`config.mk`:
```
export PLATFORM = ihp-sg13g2
export DESIGN_NAME = dram_port_arbiter
export DESIGN_NICKNAME = d
export VERILOG_FILES = /design/src/rtl/dram_arb_pkg.sv /design/src/rtl/dram_port_arbiter_rr_pick.sv /design/src/rtl/dram_port_arbiter.sv
export SDC_FILE = /design/constraint.sdc
export NUM_CORES = 1
export LEC_CHECK = 0
export ABC_AREA = 1
export ABC_CLOCK_PERIOD_IN_PS = 1550
export BUFFER_PORTS_ARGS = -buffer_cell sg13g2_buf_2
export CAP_MARGIN = 20
export CORE_ASPECT_RATIO = 0.7
export CORE_MARGIN = 30
export CORE_UTILIZATION = 44
export DETAILED_ROUTE_END_ITERATION = 10
export PLACE_DENSITY_LB_ADDON = 0.3
export RECOVER_POWER = 100
export SETUP_SLACK_MARGIN = 0.5
export SLEW_MARGIN = 25
export SYNTH_ARGS = -nofsm -noshare
export SYNTH_HDL_FRONTEND = slang
export SYNTH_SLANG_ARGS = --single-unit
```
`constraint.sdc`:
```
create_clock -name clk -period 1.55 [get_ports clk]
set_input_delay 0.0775 -clock clk [delete_from_list [all_inputs] [get_ports clk]]
set_output_delay 0.0775 -clock clk [all_outputs]
set_load 0.01 [all_outputs]
```
`src/rtl/dram_arb_pkg.sv`:
```
// Shared definitions for the DRAM user-port arbiter.
//   arb_state_e   : transaction phase of the arbiter (IDLE, ISSUE, WAIT, DONE)
//   CTRL_*        : encoding of the 3-bit access control field forwarded to the
//                   memory controller ([1:0] size, [2] zero-extend)
package dram_arb_pkg;

  typedef enum logic [1:0] {
    IDLE  = 2'd0,
    ISSUE = 2'd1,
    WAIT  = 2'd2,
    DONE  = 2'd3
  } arb_state_e;

  localparam logic [1:0] CTRL_B        = 2'd0;
  localparam logic [1:0] CTRL_H        = 2'd1;
  localparam logic [1:0] CTRL_W        = 2'd2;
  localparam int         CTRL_UNSIGNED = 2;

endpackage

```
`src/rtl/dram_port_arbiter_rr_pick.sv`:
```
// Round-robin winner selection (purely combinational).
//   req   : request vector, one bit per requester
//   ptr   : index where the search starts; the search wraps past NREQ-1
//   grant : one-hot winner (all zero when nothing requests)
//   idx   : binary index of the winner
//   any   : at least one request is present
module rr_pick #(
  parameter int NREQ = 2,
  parameter int PW   = (NREQ > 1) ? $clog2(NREQ) : 1
) (
  input  logic [NREQ-1:0] req,
  input  logic [PW-1:0]   ptr,
  output logic [NREQ-1:0] grant,
  output logic [PW-1:0]   idx,
  output logic            any
);

  int   k;
  logic found;

  always_comb begin
    grant = '0;
    idx   = '0;
    any   = |req;
    found = 1'b0;
    k     = 0;
    for (int i = 0; i < NREQ; i++) begin
      k = int'(ptr) + i;
      if (k >= NREQ) k = k - NREQ;
      if (!found && req[k]) begin
        found    = 1'b1;
        grant[k] = 1'b1;
        idx      = PW'(k);
      end
    end
  end

endmodule

```
`src/rtl/dram_port_arbiter.sv`:
```
// Round-robin arbiter sharing the single DRAM_conRV user port among NREQ
// requesters. One transaction at a time: the winner's request is latched in
// IDLE, the enable is held until the memory reports busy, completion is seen
// when busy falls, and a one-cycle ack returns the read data.
//   clk, rst_x              : clock, asynchronous active-low reset
//   s_req/s_we/s_addr/
//   s_wdata/s_ctrl          : per-requester level request and its payload
//   s_ack, s_rdata          : one-hot completion pulse and returned data
//   m_rd_en/m_wr_en/m_addr/
//   m_wdata/m_ctrl          : registered command to the memory controller
//   m_rdata, m_busy         : data and busy status from the memory controller
//   o_grant                 : one-hot owner of the transaction in flight
//   o_timeout               : sticky watchdog flag
module dram_port_arbiter
  import dram_arb_pkg::*;
#(
  parameter int NREQ           = 2,
  parameter int TIMEOUT_CYCLES = 4095
) (
  input  logic                 clk,
  input  logic                 rst_x,
  input  logic [NREQ-1:0]      s_req,
  input  logic [NREQ-1:0]      s_we,
  input  logic [NREQ*32-1:0]   s_addr,
  input  logic [NREQ*32-1:0]   s_wdata,
  input  logic [NREQ*3-1:0]    s_ctrl,
  output logic [NREQ-1:0]      s_ack,
  output logic [31:0]          s_rdata,
  output logic                 m_rd_en,
  output logic                 m_wr_en,
  output logic [31:0]          m_addr,
  output logic [31:0]          m_wdata,
  output logic [2:0]           m_ctrl,
  input  logic [31:0]          m_rdata,
  input  logic                 m_busy,
  output logic [NREQ-1:0]      o_grant,
  output logic                 o_timeout
);

  localparam int PW = (NREQ > 1) ? $clog2(NREQ) : 1;
  localparam int CW = $clog2(TIMEOUT_CYCLES + 1);
  localparam logic [CW-1:0] TO_LIMIT = CW'(TIMEOUT_CYCLES);

  arb_state_e      state;
  logic [PW-1:0]   ptr;
  logic [NREQ-1:0] win_grant;
  logic [PW-1:0]   win_idx;
  logic            win_any;
  logic [CW-1:0]   wd_cnt;
  logic [CW-1:0]   wd_next;

  rr_pick #(.NREQ(NREQ), .PW(PW)) u_pick (
    .req   (s_req),
    .ptr   (ptr),
    .grant (win_grant),
    .idx   (win_idx),
    .any   (win_any)
  );

  // Watchdog count saturates at the limit so the flag cannot wrap away.
  function automatic logic [CW-1:0] wd_inc(input logic [CW-1:0] c);
    return (c == TO_LIMIT) ? c : c + 1'b1;
  endfunction

  function automatic logic [PW-1:0] ptr_after(input logic [PW-1:0] w);
    if (int'(w) == NREQ - 1) return '0;
    return w + 1'b1;
  endfunction

  assign wd_next = wd_inc(wd_cnt);

  always_ff @(posedge clk or negedge rst_x) begin
    if (!rst_x) begin
      state     <= IDLE;
      ptr       <= '0;
      wd_cnt    <= '0;
      o_timeout <= 1'b0;
      o_grant   <= '0;
      s_ack     <= '0;
      s_rdata   <= '0;
      m_rd_en   <= 1'b0;
      m_wr_en   <= 1'b0;
      m_addr    <= '0;
      m_wdata   <= '0;
      m_ctrl    <= '0;
    end else begin
      s_ack <= '0;
      unique case (state)
        // Requester inputs are only looked at here; later phases use the copy.
        IDLE: begin
          if (win_any) begin
            m_addr  <= s_addr[32*int'(win_idx) +: 32];
            m_wdata <= s_wdata[32*int'(win_idx) +: 32];
            m_ctrl  <= s_ctrl[3*int'(win_idx) +: 3];
            m_rd_en <= ~s_we[win_idx];
            m_wr_en <= s_we[win_idx];
            o_grant <= win_grant;
            ptr     <= ptr_after(win_idx);
            state   <= ISSUE;
          end
        end
        // Enable stays up until busy is seen; the controller ignores it while
        // refreshing, so lingering high cycles cannot start a second access.
        ISSUE: begin
          wd_cnt <= wd_next;
          if (wd_next == TO_LIMIT) o_timeout <= 1'b1;
          if (m_busy) begin
            m_rd_en <= 1'b0;
            m_wr_en <= 1'b0;
            state   <= WAIT;
          end
        end
        WAIT: begin
          if (wd_next == TO_LIMIT) o_timeout <= 1'b1;
          if (!m_busy) begin
            s_rdata <= m_rdata;
            s_ack   <= o_grant;
            wd_cnt  <= '0;
            state   <= DONE;
          end else begin
            wd_cnt <= wd_next;
          end
        end
        DONE: begin
          o_grant <= '0;
          state   <= IDLE;
        end
        default: state <= IDLE;
      endcase
    end
  end

endmodule
```
==> impl_results.md, run 1 <==
* Status: complete, but fails checks
* Violated checks: max-fanout violations
* Cell taking the most area after synthesis: dfrbpq_1
* Area contributors post-synth: dfrbpq_1 59%, a22oi_1 7.4%, nand2_1 7.0%, a21oi_1 6.3%, mux2_1 6.0%
* Fin crit share at 0.888
* Lkg Pwr at approximately 500 nW
* Die width at roughly 240 microns
* Hold-critical path depth at 6
* Clock Sinks at roughly 120
* Hold Crit Class: primary input to flop
* CP Class: flop to flop
* Clock Latency Late Sink at 360 ps
* N_diodes at 0
* Vias/cell at 5.87
* Max-fanout violation count at 1
* Hold path start: s_req[1]
* Port bufs at roughly 280
* Starting Density at 0.446
* Number of global-route vias before repair at 6814
* CTS Buf Count at 49
* Worst Hold Endpoint: m_rd_en$_DFFE_PN0P_
* Worst R2R Path Depth at 10
* # Taps at 0
* Vias at roughly 6800
* Main synth FF type: dfrbpq_1
* Sum of negative setup slack at 0 ps
* Area Growth Syn to Fin at 74.0%
* Final Power at around 15 mW
* Post-synth cell types at 22
* Routed Metal4 length at around 2.5 mm
* Root Driver: buf_8
* Fmax at 727 MHz
* GRT Util Overall at 0.111
* Pre-CTS WS at about 110 ps
* Slew @ Worst Pin at approximately 260 ps
* Reg2Reg Setup Slack at around 170 ps
* Fraction of layout cells with a size suffix above 1 at 0.241
* Routed length on Metal2 at roughly 21 mm
* Count leader, synth: dfrbpq_1
* Total congestion overflow at 0
* DRC at 0
* Arrival time worst endpoint at approximately 1600 ps
* Share of the synthesized area in the top cell type at 0.593
* Total iterations of the first detailed-routing run at 4
* Required time of the critical path at roughly 1800 ps
* Post-Route WL at roughly 39 mm
* Max-cap violations at 0
* RePlAce Congestion at between 0.6 and 0.7
* Final Core Density at 0.776
* Period minus WS final at about 1400 ps
* CP Max Fanout at 8
* Largest net degree at the start of global routing at 17
* Post-DP HPWL at around 24 mm
* Clock Path Buffers at 3
* DR WL/cell at roughly 34 microns
* First-iteration detailed-routing DRC count at 657
* CTS tree: done
* Post-route ant nets at 0
* Final hold vios at 0
* RR Startpoint: wd_cnt[1]$_DFFE_PN0P_
* Syn nets at 754
* Most frequent cells after synthesis: 121 x dfrbpq_1, 97 x nand2_1, 93 x inv_1
* Post-synthesis sequential area ratio at 0.593
* Post-synthesis cell count at just under 600
* Avg Inst Size Synth at 17.2 sq um
* Final net count at 1324
* Cell area power density at between 800 and 900 nW/um^2
* First-pass GRT wire length at approximately 54 mm
* Clk pin slew, worst setup/hold paths at 20 ps
* Setup repair after global routing missed its margin: true
* Type of element capturing the critical path: flop
* Final worst setup slack at 174 ps
* Routed wl Metal3 at 15.9 mm
* Worst Clk Skew at 7.36 ps
* Worst reg2reg endpoint: wd_cnt[2]$_DFFE_PN0P_
* Netlist Area Pre-Place at approximately 10000 sq um
* Rows at 33
* Die Span Y at ~190 microns
* Ports at approximately 280
* CTS H-tree depth at 5
* Crit start category: flop
* Final setup violating endpoints at 0
* Synth warnings at 1
* Core Box Area at ~22000 sq um
* Initial antenna violation count at 0
* Slew headroom at 0.896
* Maximum VDD drop at about 10 mV
* Die area at 44700 sq um
* Synth Register Bits at between 100 and 150
* WHS at 98.9 ps
* Max-slew violations at 0
## worst max path at each step
stage / slack, ps / cells past startpoint / from / endpoint
4_1_cts: 180 / 11 / wd_cnt[1]$_DFFE_PN0P_ / o_timeout$_DFFE_PN0P_
2_1_floorplan: 120 / 11 / wd_cnt[0]$_DFFE_PN0P_ / o_timeout$_DFFE_PN0P_
5_1_grt: 70 / 13 / wd_cnt[1]$_DFFE_PN0P_ / o_timeout$_DFFE_PN0P_
6_report: 170 / 10 / wd_cnt[1]$_DFFE_PN0P_ / wd_cnt[2]$_DFFE_PN0P_
3_3_place_gp: 180 / 11 / wd_cnt[0]$_DFFE_PN0P_ / o_timeout$_DFFE_PN0P_
3_5_place_dp: 110 / 11 / wd_cnt[0]$_DFFE_PN0P_ / o_timeout$_DFFE_PN0P_
## layout make-up
class	instances	area (sq um)
inverters	95	533
fillers	868	5010
clock inverters	7	38.1
flip-flops and latches	121	5930
clock buffers	49	1500
multi-input cells	327	3310
repair buffers	557	6070
## state kept, by name, indices dropped and copies added (netlist names)
signal and flops:
o_grant 2, m_ctrl 3, m_rd_en 1, state 2, o_timeout 1, m_wdata 32, s_ack 2, ptr 1
s_rdata 32, m_addr 32, m_wr_en 1, wd_cnt 12
## layout by cell type (no fill, tap or decap), types with 2 or more instances in the layout
master         Yosys  final
mux2_1            33     33
buf_2              0    186
nor2_2             1      4
inv_4              1      3
nor2_1            12      9
buf_4              1      9
inv_1             93     99
buf_16             0     16
a22oi_1           68     68
nand2_2            5     18
xnor2_1            6      6
buf_1             37    187
nand2_1           97     84
dlygate4sd3_1      0    170
dfrbpq_1         121    117
o21ai_1           26     26
buf_8              0     38
a21oi_1           69     69
nand3_1            2      2
dfrbpq_2           0      4
nand4_1            2      2
## stage by stage
step	instance area, sq um	instances
3_3_place_gp	12900	913
2_1_floorplan	10000	581
6_report	17400	1156
4_1_cts	17400	1150
5_1_grt	17400	1156
3_5_place_dp	12900	914
## metal layers
layer / GRT usage / vias to the layer above / part of all wire
Metal5: 0 / - / 0
Metal4: 0.00974 / 0 / 0.064
Metal3: 0.162 / 323 / 0.41
Metal2: 0.288 / 3278 / 0.53
Metal1: - / 3182 / -
## kinds of logic after synthesis
group	Yosys count	share of synthesized area
compound gates	164	0.161
buf+inv	133	0.0808
simple gates	124	0.0957
flops	121	0.593
mux	33	0.0599
xor+xnor	6	0.00872
## where the power goes
group | internal, mW | switching, mW
Combinational | 1.87 | 2.50
Sequential | 6.25 | 0.509
Clock | 3.07 | 1.24
Total | 11.2 | 4.25
## repair_timing
action                                  in CTS  in global routing
hold buffers                               170                  0
resized for setup                           35                 79
setup buffers                               10                  6
endpoints found under the setup margin     109                107
pin swaps                                    8                 12
hold endpoints to repair                   103                  0
gates cloned                                 0                  0
## worst max-delay path, cell delays in order (launching register included)
cell and delay [ps]:
dfrbpq_2 180, nand2_2 60, nor3_2 100, nand4_1 130, nor3_1 170, nand4_1 170, buf_4 150, buf_1 120
nand2_1 60, nand2_2 50, o21ai_1 50
Note: power is estimated with default switching activity, not from simulation.
==> run 2: changes to the inputs <==
--- a/config.mk
+++ b/config.mk
@@ -5,7 +5,6 @@
 export SDC_FILE = /design/constraint.sdc
 export NUM_CORES = 1
 export LEC_CHECK = 0
-export ABC_AREA = 1
 export ABC_CLOCK_PERIOD_IN_PS = 1550
 export BUFFER_PORTS_ARGS = -buffer_cell sg13g2_buf_2
 export CAP_MARGIN = 20
==> run 2 against run 1 <==
The flow still finishes with violations (max-fanout violations). Setup slack gained 160 ps. Clock skew shrank 1.0 ps. Routed wire length shrank 11%. Register-to-register slack gained 160 ps. Critical endpoint is now s_rdata[0]$_DFFE_PN0P_. Largest power group unchanged.
==> impl_results.md, run 2 <==
* Status: complete, but fails checks
* Violated checks: max-fanout violations
* GRT Util Overall at 0.0963
* Clock Sinks at between 100 and 150
* # Taps at 0
* Slew headroom at 0.896
* DRC at 0
* Final hold vios at 0
* Crit start category: flop
* Logic pwr share at 0.281
* Routed wl Metal3 at ~13 mm
* Post-synth cell types at 30
* Starting Density at 0.455
* Post-DP HPWL at approximately 24 mm
* Clock Path Buffers at 3
* Finished Layout Cells at between 900 and 1000
* Post-route ant nets at 0
* CP Max Fanout at 8
* Internal power at between 10 and 15 mW
* Sw Ratio at 0.242
* Main synth FF type: dfrbpq_1
* Cell area power density at around 920 nW/um^2
* Maximum VDD drop at a little over 20 mV
* Slew @ Worst Pin at 261 ps
* Post-Route WL at 34.7 mm
* Fin crit share at 0.787
* Die area at ~46000 sq um
* Syn nets at approximately 600
* Synth warnings at 1
* Max-cap violations at 0
* Most frequent cells after synthesis: 167 x mux2_1, 121 x dfrbpq_1, 14 x buf_2, 14 x o21ai_1, 12 x a21oi_1
* Routed length on Metal2 at roughly 21 mm
* Area contributors post-synth: dfrbpq_1 57%, mux2_1 29%, buf_8 1.8%, buf_2 1.2%, o21ai_1 1.2%
* Final setup violating endpoints at 0
* Hold path start: s_addr[35]
* Number of global-route vias before repair at 5512
* Most frequent cells in the layout: 173 x buf_2, 167 x mux2_1, 162 x buf_1
* Post-synthesis sequential area ratio at 0.571
* Type of element capturing the critical path: flop
* Setup repair after global routing missed its margin: true
* RR Startpoint: state[0]$_DFFE_PN0P_
* CTS Buf Count at 49
* Root Driver: buf_8
* Cell taking the most area after synthesis: dfrbpq_1
* Routed Metal4 length at 945 microns
* Initial antenna violation count at 0
* Net Switching at roughly 3.8 mW
* Core Box Area at between 20000 and 25000 sq um
* Register share of total power at 0.444
* Total congestion overflow at 0
* Fraction of layout cells with a size suffix above 1 at 0.275
* CTS tree: done
* Final net count at roughly 1100
* Hold Crit Class: primary input to flop
* Regs by FF count: m_addr x32, m_wdata x32, s_rdata x32
* Clock Latency Late Sink at around 360 ps
* Netlist Area Pre-Place at 10400 sq um
* First-iteration detailed-routing DRC count at 336
* Post-synthesis cell count at between 400 and 500
* Final Power at ~16 mW
* RePlAce Congestion at 0.590
* Largest net degree at the start of global routing at 17
* Vias/cell at slightly below 6
* Max-slew violations at 0
* Area Growth Syn to Fin at 63.1%
* First-pass GRT wire length at just under 50 mm
* DR WL/cell at around 38 microns
* Arrival time worst endpoint at between 1000 and 1500 ps
* Port bufs at 278
* Clock power share at 0.275
* Vias at between 5000 and 6000
* Share of the synthesized area in the top cell type at 0.571
* Total iterations of the first detailed-routing run at 4
* Required time of the critical path at between 1500 and 2000 ps
* Period minus WS final at between 1000 and 1500 ps
* Sum of negative setup slack at 0 ps
* Top sig layer: Metal4
* Die Span Y at about 190 microns
* Ports at approximately 280
* Rows at 33
* Launch point of the worst path: state[0]$_DFFE_PN0P_
* Die width at around 240 microns
* Fmax at a little over 800 MHz
* Count leader, synth: mux2_1
* Max-fanout violation count at 1
* Final Core Density at 0.742
* Placed Instances at just over 700
* Worst Clk Skew at 6.33 ps
* Lkg Pwr at between 500 and 600 nW
* Most common library cell in the layout ignoring fill and taps: buf_2
* Synth Register Bits at between 100 and 150
* Avg Inst Size Synth at 25.1 sq um
* N_diodes at 0
* CTS H-tree depth at 5
* Clk pin slew, worst setup/hold paths at about 20 ps
* CP Class: flop to flop
## run 2: kinds of logic after synthesis
family,after synthesis,synth area share
AOI/OAI and AO/OA,33,0.0306
xor gates and xnor gates,2,0.00280
buffers and inverters,36,0.0500
DFF,121,0.571
muxes,167,0.292
and+or+nand+nor,55,0.0530
## run 2: layout make-up
type                       count  area [sq um]
sequential                   121          5940
timing repair buffer         485          5480
inverter                       6          32.7
clock inverter                 7          38.1
clock buffer                  49          1500
fill                         891          5890
multi-input combinational    257          3930
## run 2: path summary, 6_finish.rpt
kind                       depth (start not counted)                     end  slack, ps
setup / recovery                                   5  s_rdata[0]$_DFFE_PN0P_        330
hold / removal                                     3   m_addr[3]$_DFFE_PN0P_         10
setup reg to reg                                   5  s_rdata[0]$_DFFE_PN0P_        330
hold reg to reg                                    1   o_timeout$_DFFE_PN0P_        280
max in group asynchronous                          5  m_wdata[1]$_DFFE_PN0P_        430
min in group asynchronous                          2  m_addr[21]$_DFFE_PN0P_        460
## run 2: per-stage QoR
stage | worst slack (ps) | instance area (sq um) | hold slack [ps]
after floorplan | 522 | 10400 | 159
after global placement | 320 | 12900 | 242
after detailed placement | 236 | 12900 | 254
after CTS | 495 | 16800 | 0.493
after global routing | 238 | 16900 | 0.886
final | 329 | 16900 | 10.5
## run 2: worst max-delay path: stages (launching register included)
cell	delay, ps
dfrbpq_1	230
nand2b_1	110
or2_1	140
buf_1	150
buf_1	230
mux2_1	230
## run 2: power groups by stage
| stage | Sequential [mW] | Clock (mW) | Combinational, mW |
|---|---|---|---|
| after floorplan | 7.03 | 0 | 2.22 |
| after global placement | 6.86 | 0 | 3.98 |
| after detailed placement | 6.92 | 0 | 4.05 |
| after CTS | 6.91 | 4.30 | 4.45 |
| after global routing | 7.03 | 4.47 | 4.71 |
| final | 6.91 | 4.29 | 4.37 |
## run 2: routing by layer
| layer | vias up | track usage |
|---|---|---|
| Metal1 | 2608 | - |
| Metal2 | 2602 | 0.268 |
| Metal3 | 119 | 0.128 |
| Metal4 | 0 | 0.00326 |
| Metal5 | - | 0 |
## run 2: timing repair
action,4_1_cts,5_1_grt
resized for setup,36,36
setup buffers,7,14
hold buffers,127,4
cloned,0,0
hold endpoints to repair,86,3
pin swaps,6,10
endpoints found under the setup margin,110,88
==> run 3: changes to the inputs <==
--- a/config.mk
+++ b/config.mk
@@ -5,7 +5,7 @@
 export SDC_FILE = /design/constraint.sdc
 export NUM_CORES = 1
 export LEC_CHECK = 0
-export ABC_CLOCK_PERIOD_IN_PS = 1550
+export ABC_CLOCK_PERIOD_IN_PS = 1100
 export BUFFER_PORTS_ARGS = -buffer_cell sg13g2_buf_2
 export CAP_MARGIN = 20
 export CORE_ASPECT_RATIO = 0.7
==> constraint.sdc (replaced) <==
create_clock -name clk -period 1.1 [get_ports clk]
set_input_delay 0.055 -clock clk [delete_from_list [all_inputs] [get_ports clk]]
set_output_delay 0.055 -clock clk [all_outputs]
set_load 0.01 [all_outputs]
==> run 3 against run 2 <==
The run ends with max-fanout violations, negative setup slack unresolved. Clock-buffer cell count grew 1. Hold slack got worse by 9.9 ps. Register-to-register slack got worse by 350 ps. Fmax grew 9.0%. Critical path type unchanged. Sequential share of layout area fell by 5.4 points. Routed wire length increased by 34%. Flip-flop and latch count stayed put. Design area increased by 20%. Cell count is 19% higher.
==> impl_results.md, run 3 (same netlist as run 2, synthesis figures left out) <==
* CTS tree: done
* Crit path max-delay cell type: dfrbpq_2
* Routed wl Metal3 at ~16 mm
* Final hold vios at 0
* Final Core Density at 0.891
* Routed length on Metal2 at 26.0 mm
* Routed Metal4 length at ~4.2 mm
* Crit start category: flop
* Die Span Y at between 150 and 200 microns
* Final setup violating endpoints at 4
* Required time of the critical path at between 1000 and 1500 ps
* Max-fanout violation count at 1
* Hold Crit Class: primary input to flop
* Total congestion overflow at 0
* Cell chain of the critical path: nand2b_1 > and2_2 > buf_16 > buf_16 > mux2_1 > mux2_1
* Most frequent cells in the layout: 217 x buf_2, 176 x buf_1, 167 x mux2_1
* GRT Util Overall at 0.111
* Final net count at about 1300
* Status: complete, but fails checks
* Worst Setup EP: m_addr[30]$_DFFE_PN0P_
* CP Class: flop to flop
* Maximum VDD drop at between 20 and 25 mV
* Period minus WS final at 1120 ps
* Regs by FF count: m_addr x32, m_wdata x32, s_rdata x32
* # Taps at 0
* Lkg Pwr at about 460 nW
* Clk pin slew, worst setup/hold paths at around 30 ps
* Post-DP HPWL at ~24 mm
* Clock Path Buffers at 3
* RR Startpoint: ptr$_DFFE_PN0P_
* Max-slew violations at 0
* Violated checks: max-fanout violations, negative setup slack
* Slew headroom at 0.892
* Vias/cell at between 6 and 7
* Reg2Reg Setup Slack at -20 ps
* Number of global-route vias before repair at 6389
* Max-cap violations at 0
* Layout fillers at around 520
* CTS Buf Count at 49
* RePlAce Congestion at 0.586
* Setup repair after global routing missed its margin: true
* Area Growth Syn to Fin at 95.9%
* Rows at 33
* CTS H-tree depth at 5
* Cell area power density at 1330 nW/um^2
* First-iteration detailed-routing DRC count at roughly 600
* Core Box Area at between 20000 and 25000 sq um
* Worst R2R Path Depth at 6
* Type of element capturing the critical path: flop
* Max stage delay on crit path at roughly 190 ps
* Pre-CTS WS at between 10 and 15 ps
* Multi-input gate area at 4020 sq um
* DR WL/cell at roughly 42 microns
* Initial antenna violation count at 0
* Die area at 45900 sq um
* Fraction of layout cells with a size suffix above 1 at 0.423
* Ports at about 280
* Post-Route WL at about 47 mm
* Sequential Area at 6040 sq um
* Slew @ Worst Pin at 270 ps
* Clock Latency Late Sink at between 300 and 400 ps
* Worst reg2reg endpoint: m_addr[30]$_DFFE_PN0P_
* First-pass GRT wire length at approximately 56 mm
* Clock Sinks at roughly 120
* Vias at about 7000
* Starting Density at 0.455
* N_diodes at 0
* Worst Clk Skew at between 7 and 8 ps
* Fmax at 893 MHz
* Post-route ant nets at 0
* Final worst setup slack at -20.0 ps
* Die width at 244 microns
* Total iterations of the first detailed-routing run at 5
* Fin crit share at 1.02
* Arrival time worst endpoint at between 1000 and 1500 ps
* DRC at 0
* CP Max Fanout at 8
* Largest net degree at the start of global routing at 17
* Sum of negative setup slack at -43.6 ps
* Launch point of the worst path: ptr$_DFFE_PN0P_
* Most common library cell in the layout ignoring fill and taps: buf_2
* Root Driver: buf_8
* Port bufs at about 280
## run 3: cell count changes in the layout (fill, tap and decap cells not counted), sizes merged
cell | previous run | this run
dlygate4sd2 | 1 | 0
buf | 403 | 550
dlygate4sd3 | 130 | 161
## run 3: critical path: cells and delay by family (launching register included)
| kind | cells | cell delay [ps] |
|---|---|---|
| buffers and inverters | 2 | 200 |
| DFF | 1 | 190 |
| and+or+nand+nor | 2 | 260 |
| muxes | 2 | 330 |
## run 3: layer usage
metal / GRT usage / part of all wire
Metal4: 0.00773 / 0.091
Metal3: 0.143 / 0.35
Metal2: 0.311 / 0.56
Metal5: 0 / 0.00062
## run 3: cell type report
cell class	instances	area share
inverters	6	0.00187
clock buffers	50	0.0744
clock inverters	7	0.00187
repair buffers	661	0.427
flip-flops and latches	121	0.297
multi-input cells	257	0.198
## run 3: power breakdown
group | switching (mW) | total (mW) | internal, mW
logic | 3.90 | 10.5 | 6.61
registers | 1.18 | 10.3 | 9.12
clock network | 1.94 | 6.28 | 4.33
## run 3: repair_timing
item	4_1_cts	5_1_grt
setup buffers	94	54
gates resized for setup	104	134
hold endpoints to repair	102	2
hold buffers	158	3
setup endpoints to repair	227	227
pin swaps	21	23
## run 3: worst min path at each step
stage          slack (ps)        from                endpoint  cells past startpoint
2_1_floorplan         140      m_busy    state[0]$_DFFE_PN0P_                      1
3_3_place_gp          220     s_we[0]     m_rd_en$_DFFE_PN0P_                      2
3_5_place_dp          230     s_we[0]     m_rd_en$_DFFE_PN0P_                      2
4_1_cts               0.3  s_addr[34]   m_addr[2]$_DFFE_PN0P_                      3
5_1_grt               -20  s_addr[42]  m_addr[10]$_DFFE_PN0P_                      3
6_report              0.6  s_addr[42]  m_addr[10]$_DFFE_PN0P_                      3
## run 3: through the flow
| step | area, sq um | cells | hold slack (ps) | total power, mW |
|---|---|---|---|---|
| after floorplan | 10800 | 414 | 137 | 13.4 |
| after global placement | 13200 | 736 | 219 | 15.6 |
| after detailed placement | 13200 | 736 | 229 | 15.7 |
| after CTS | 18900 | 1045 | 0.287 | 23.7 |
| after global routing | 20300 | 1102 | -17.0 | 27.9 |
| final | 20300 | 1102 | 0.620 | 27.1 |
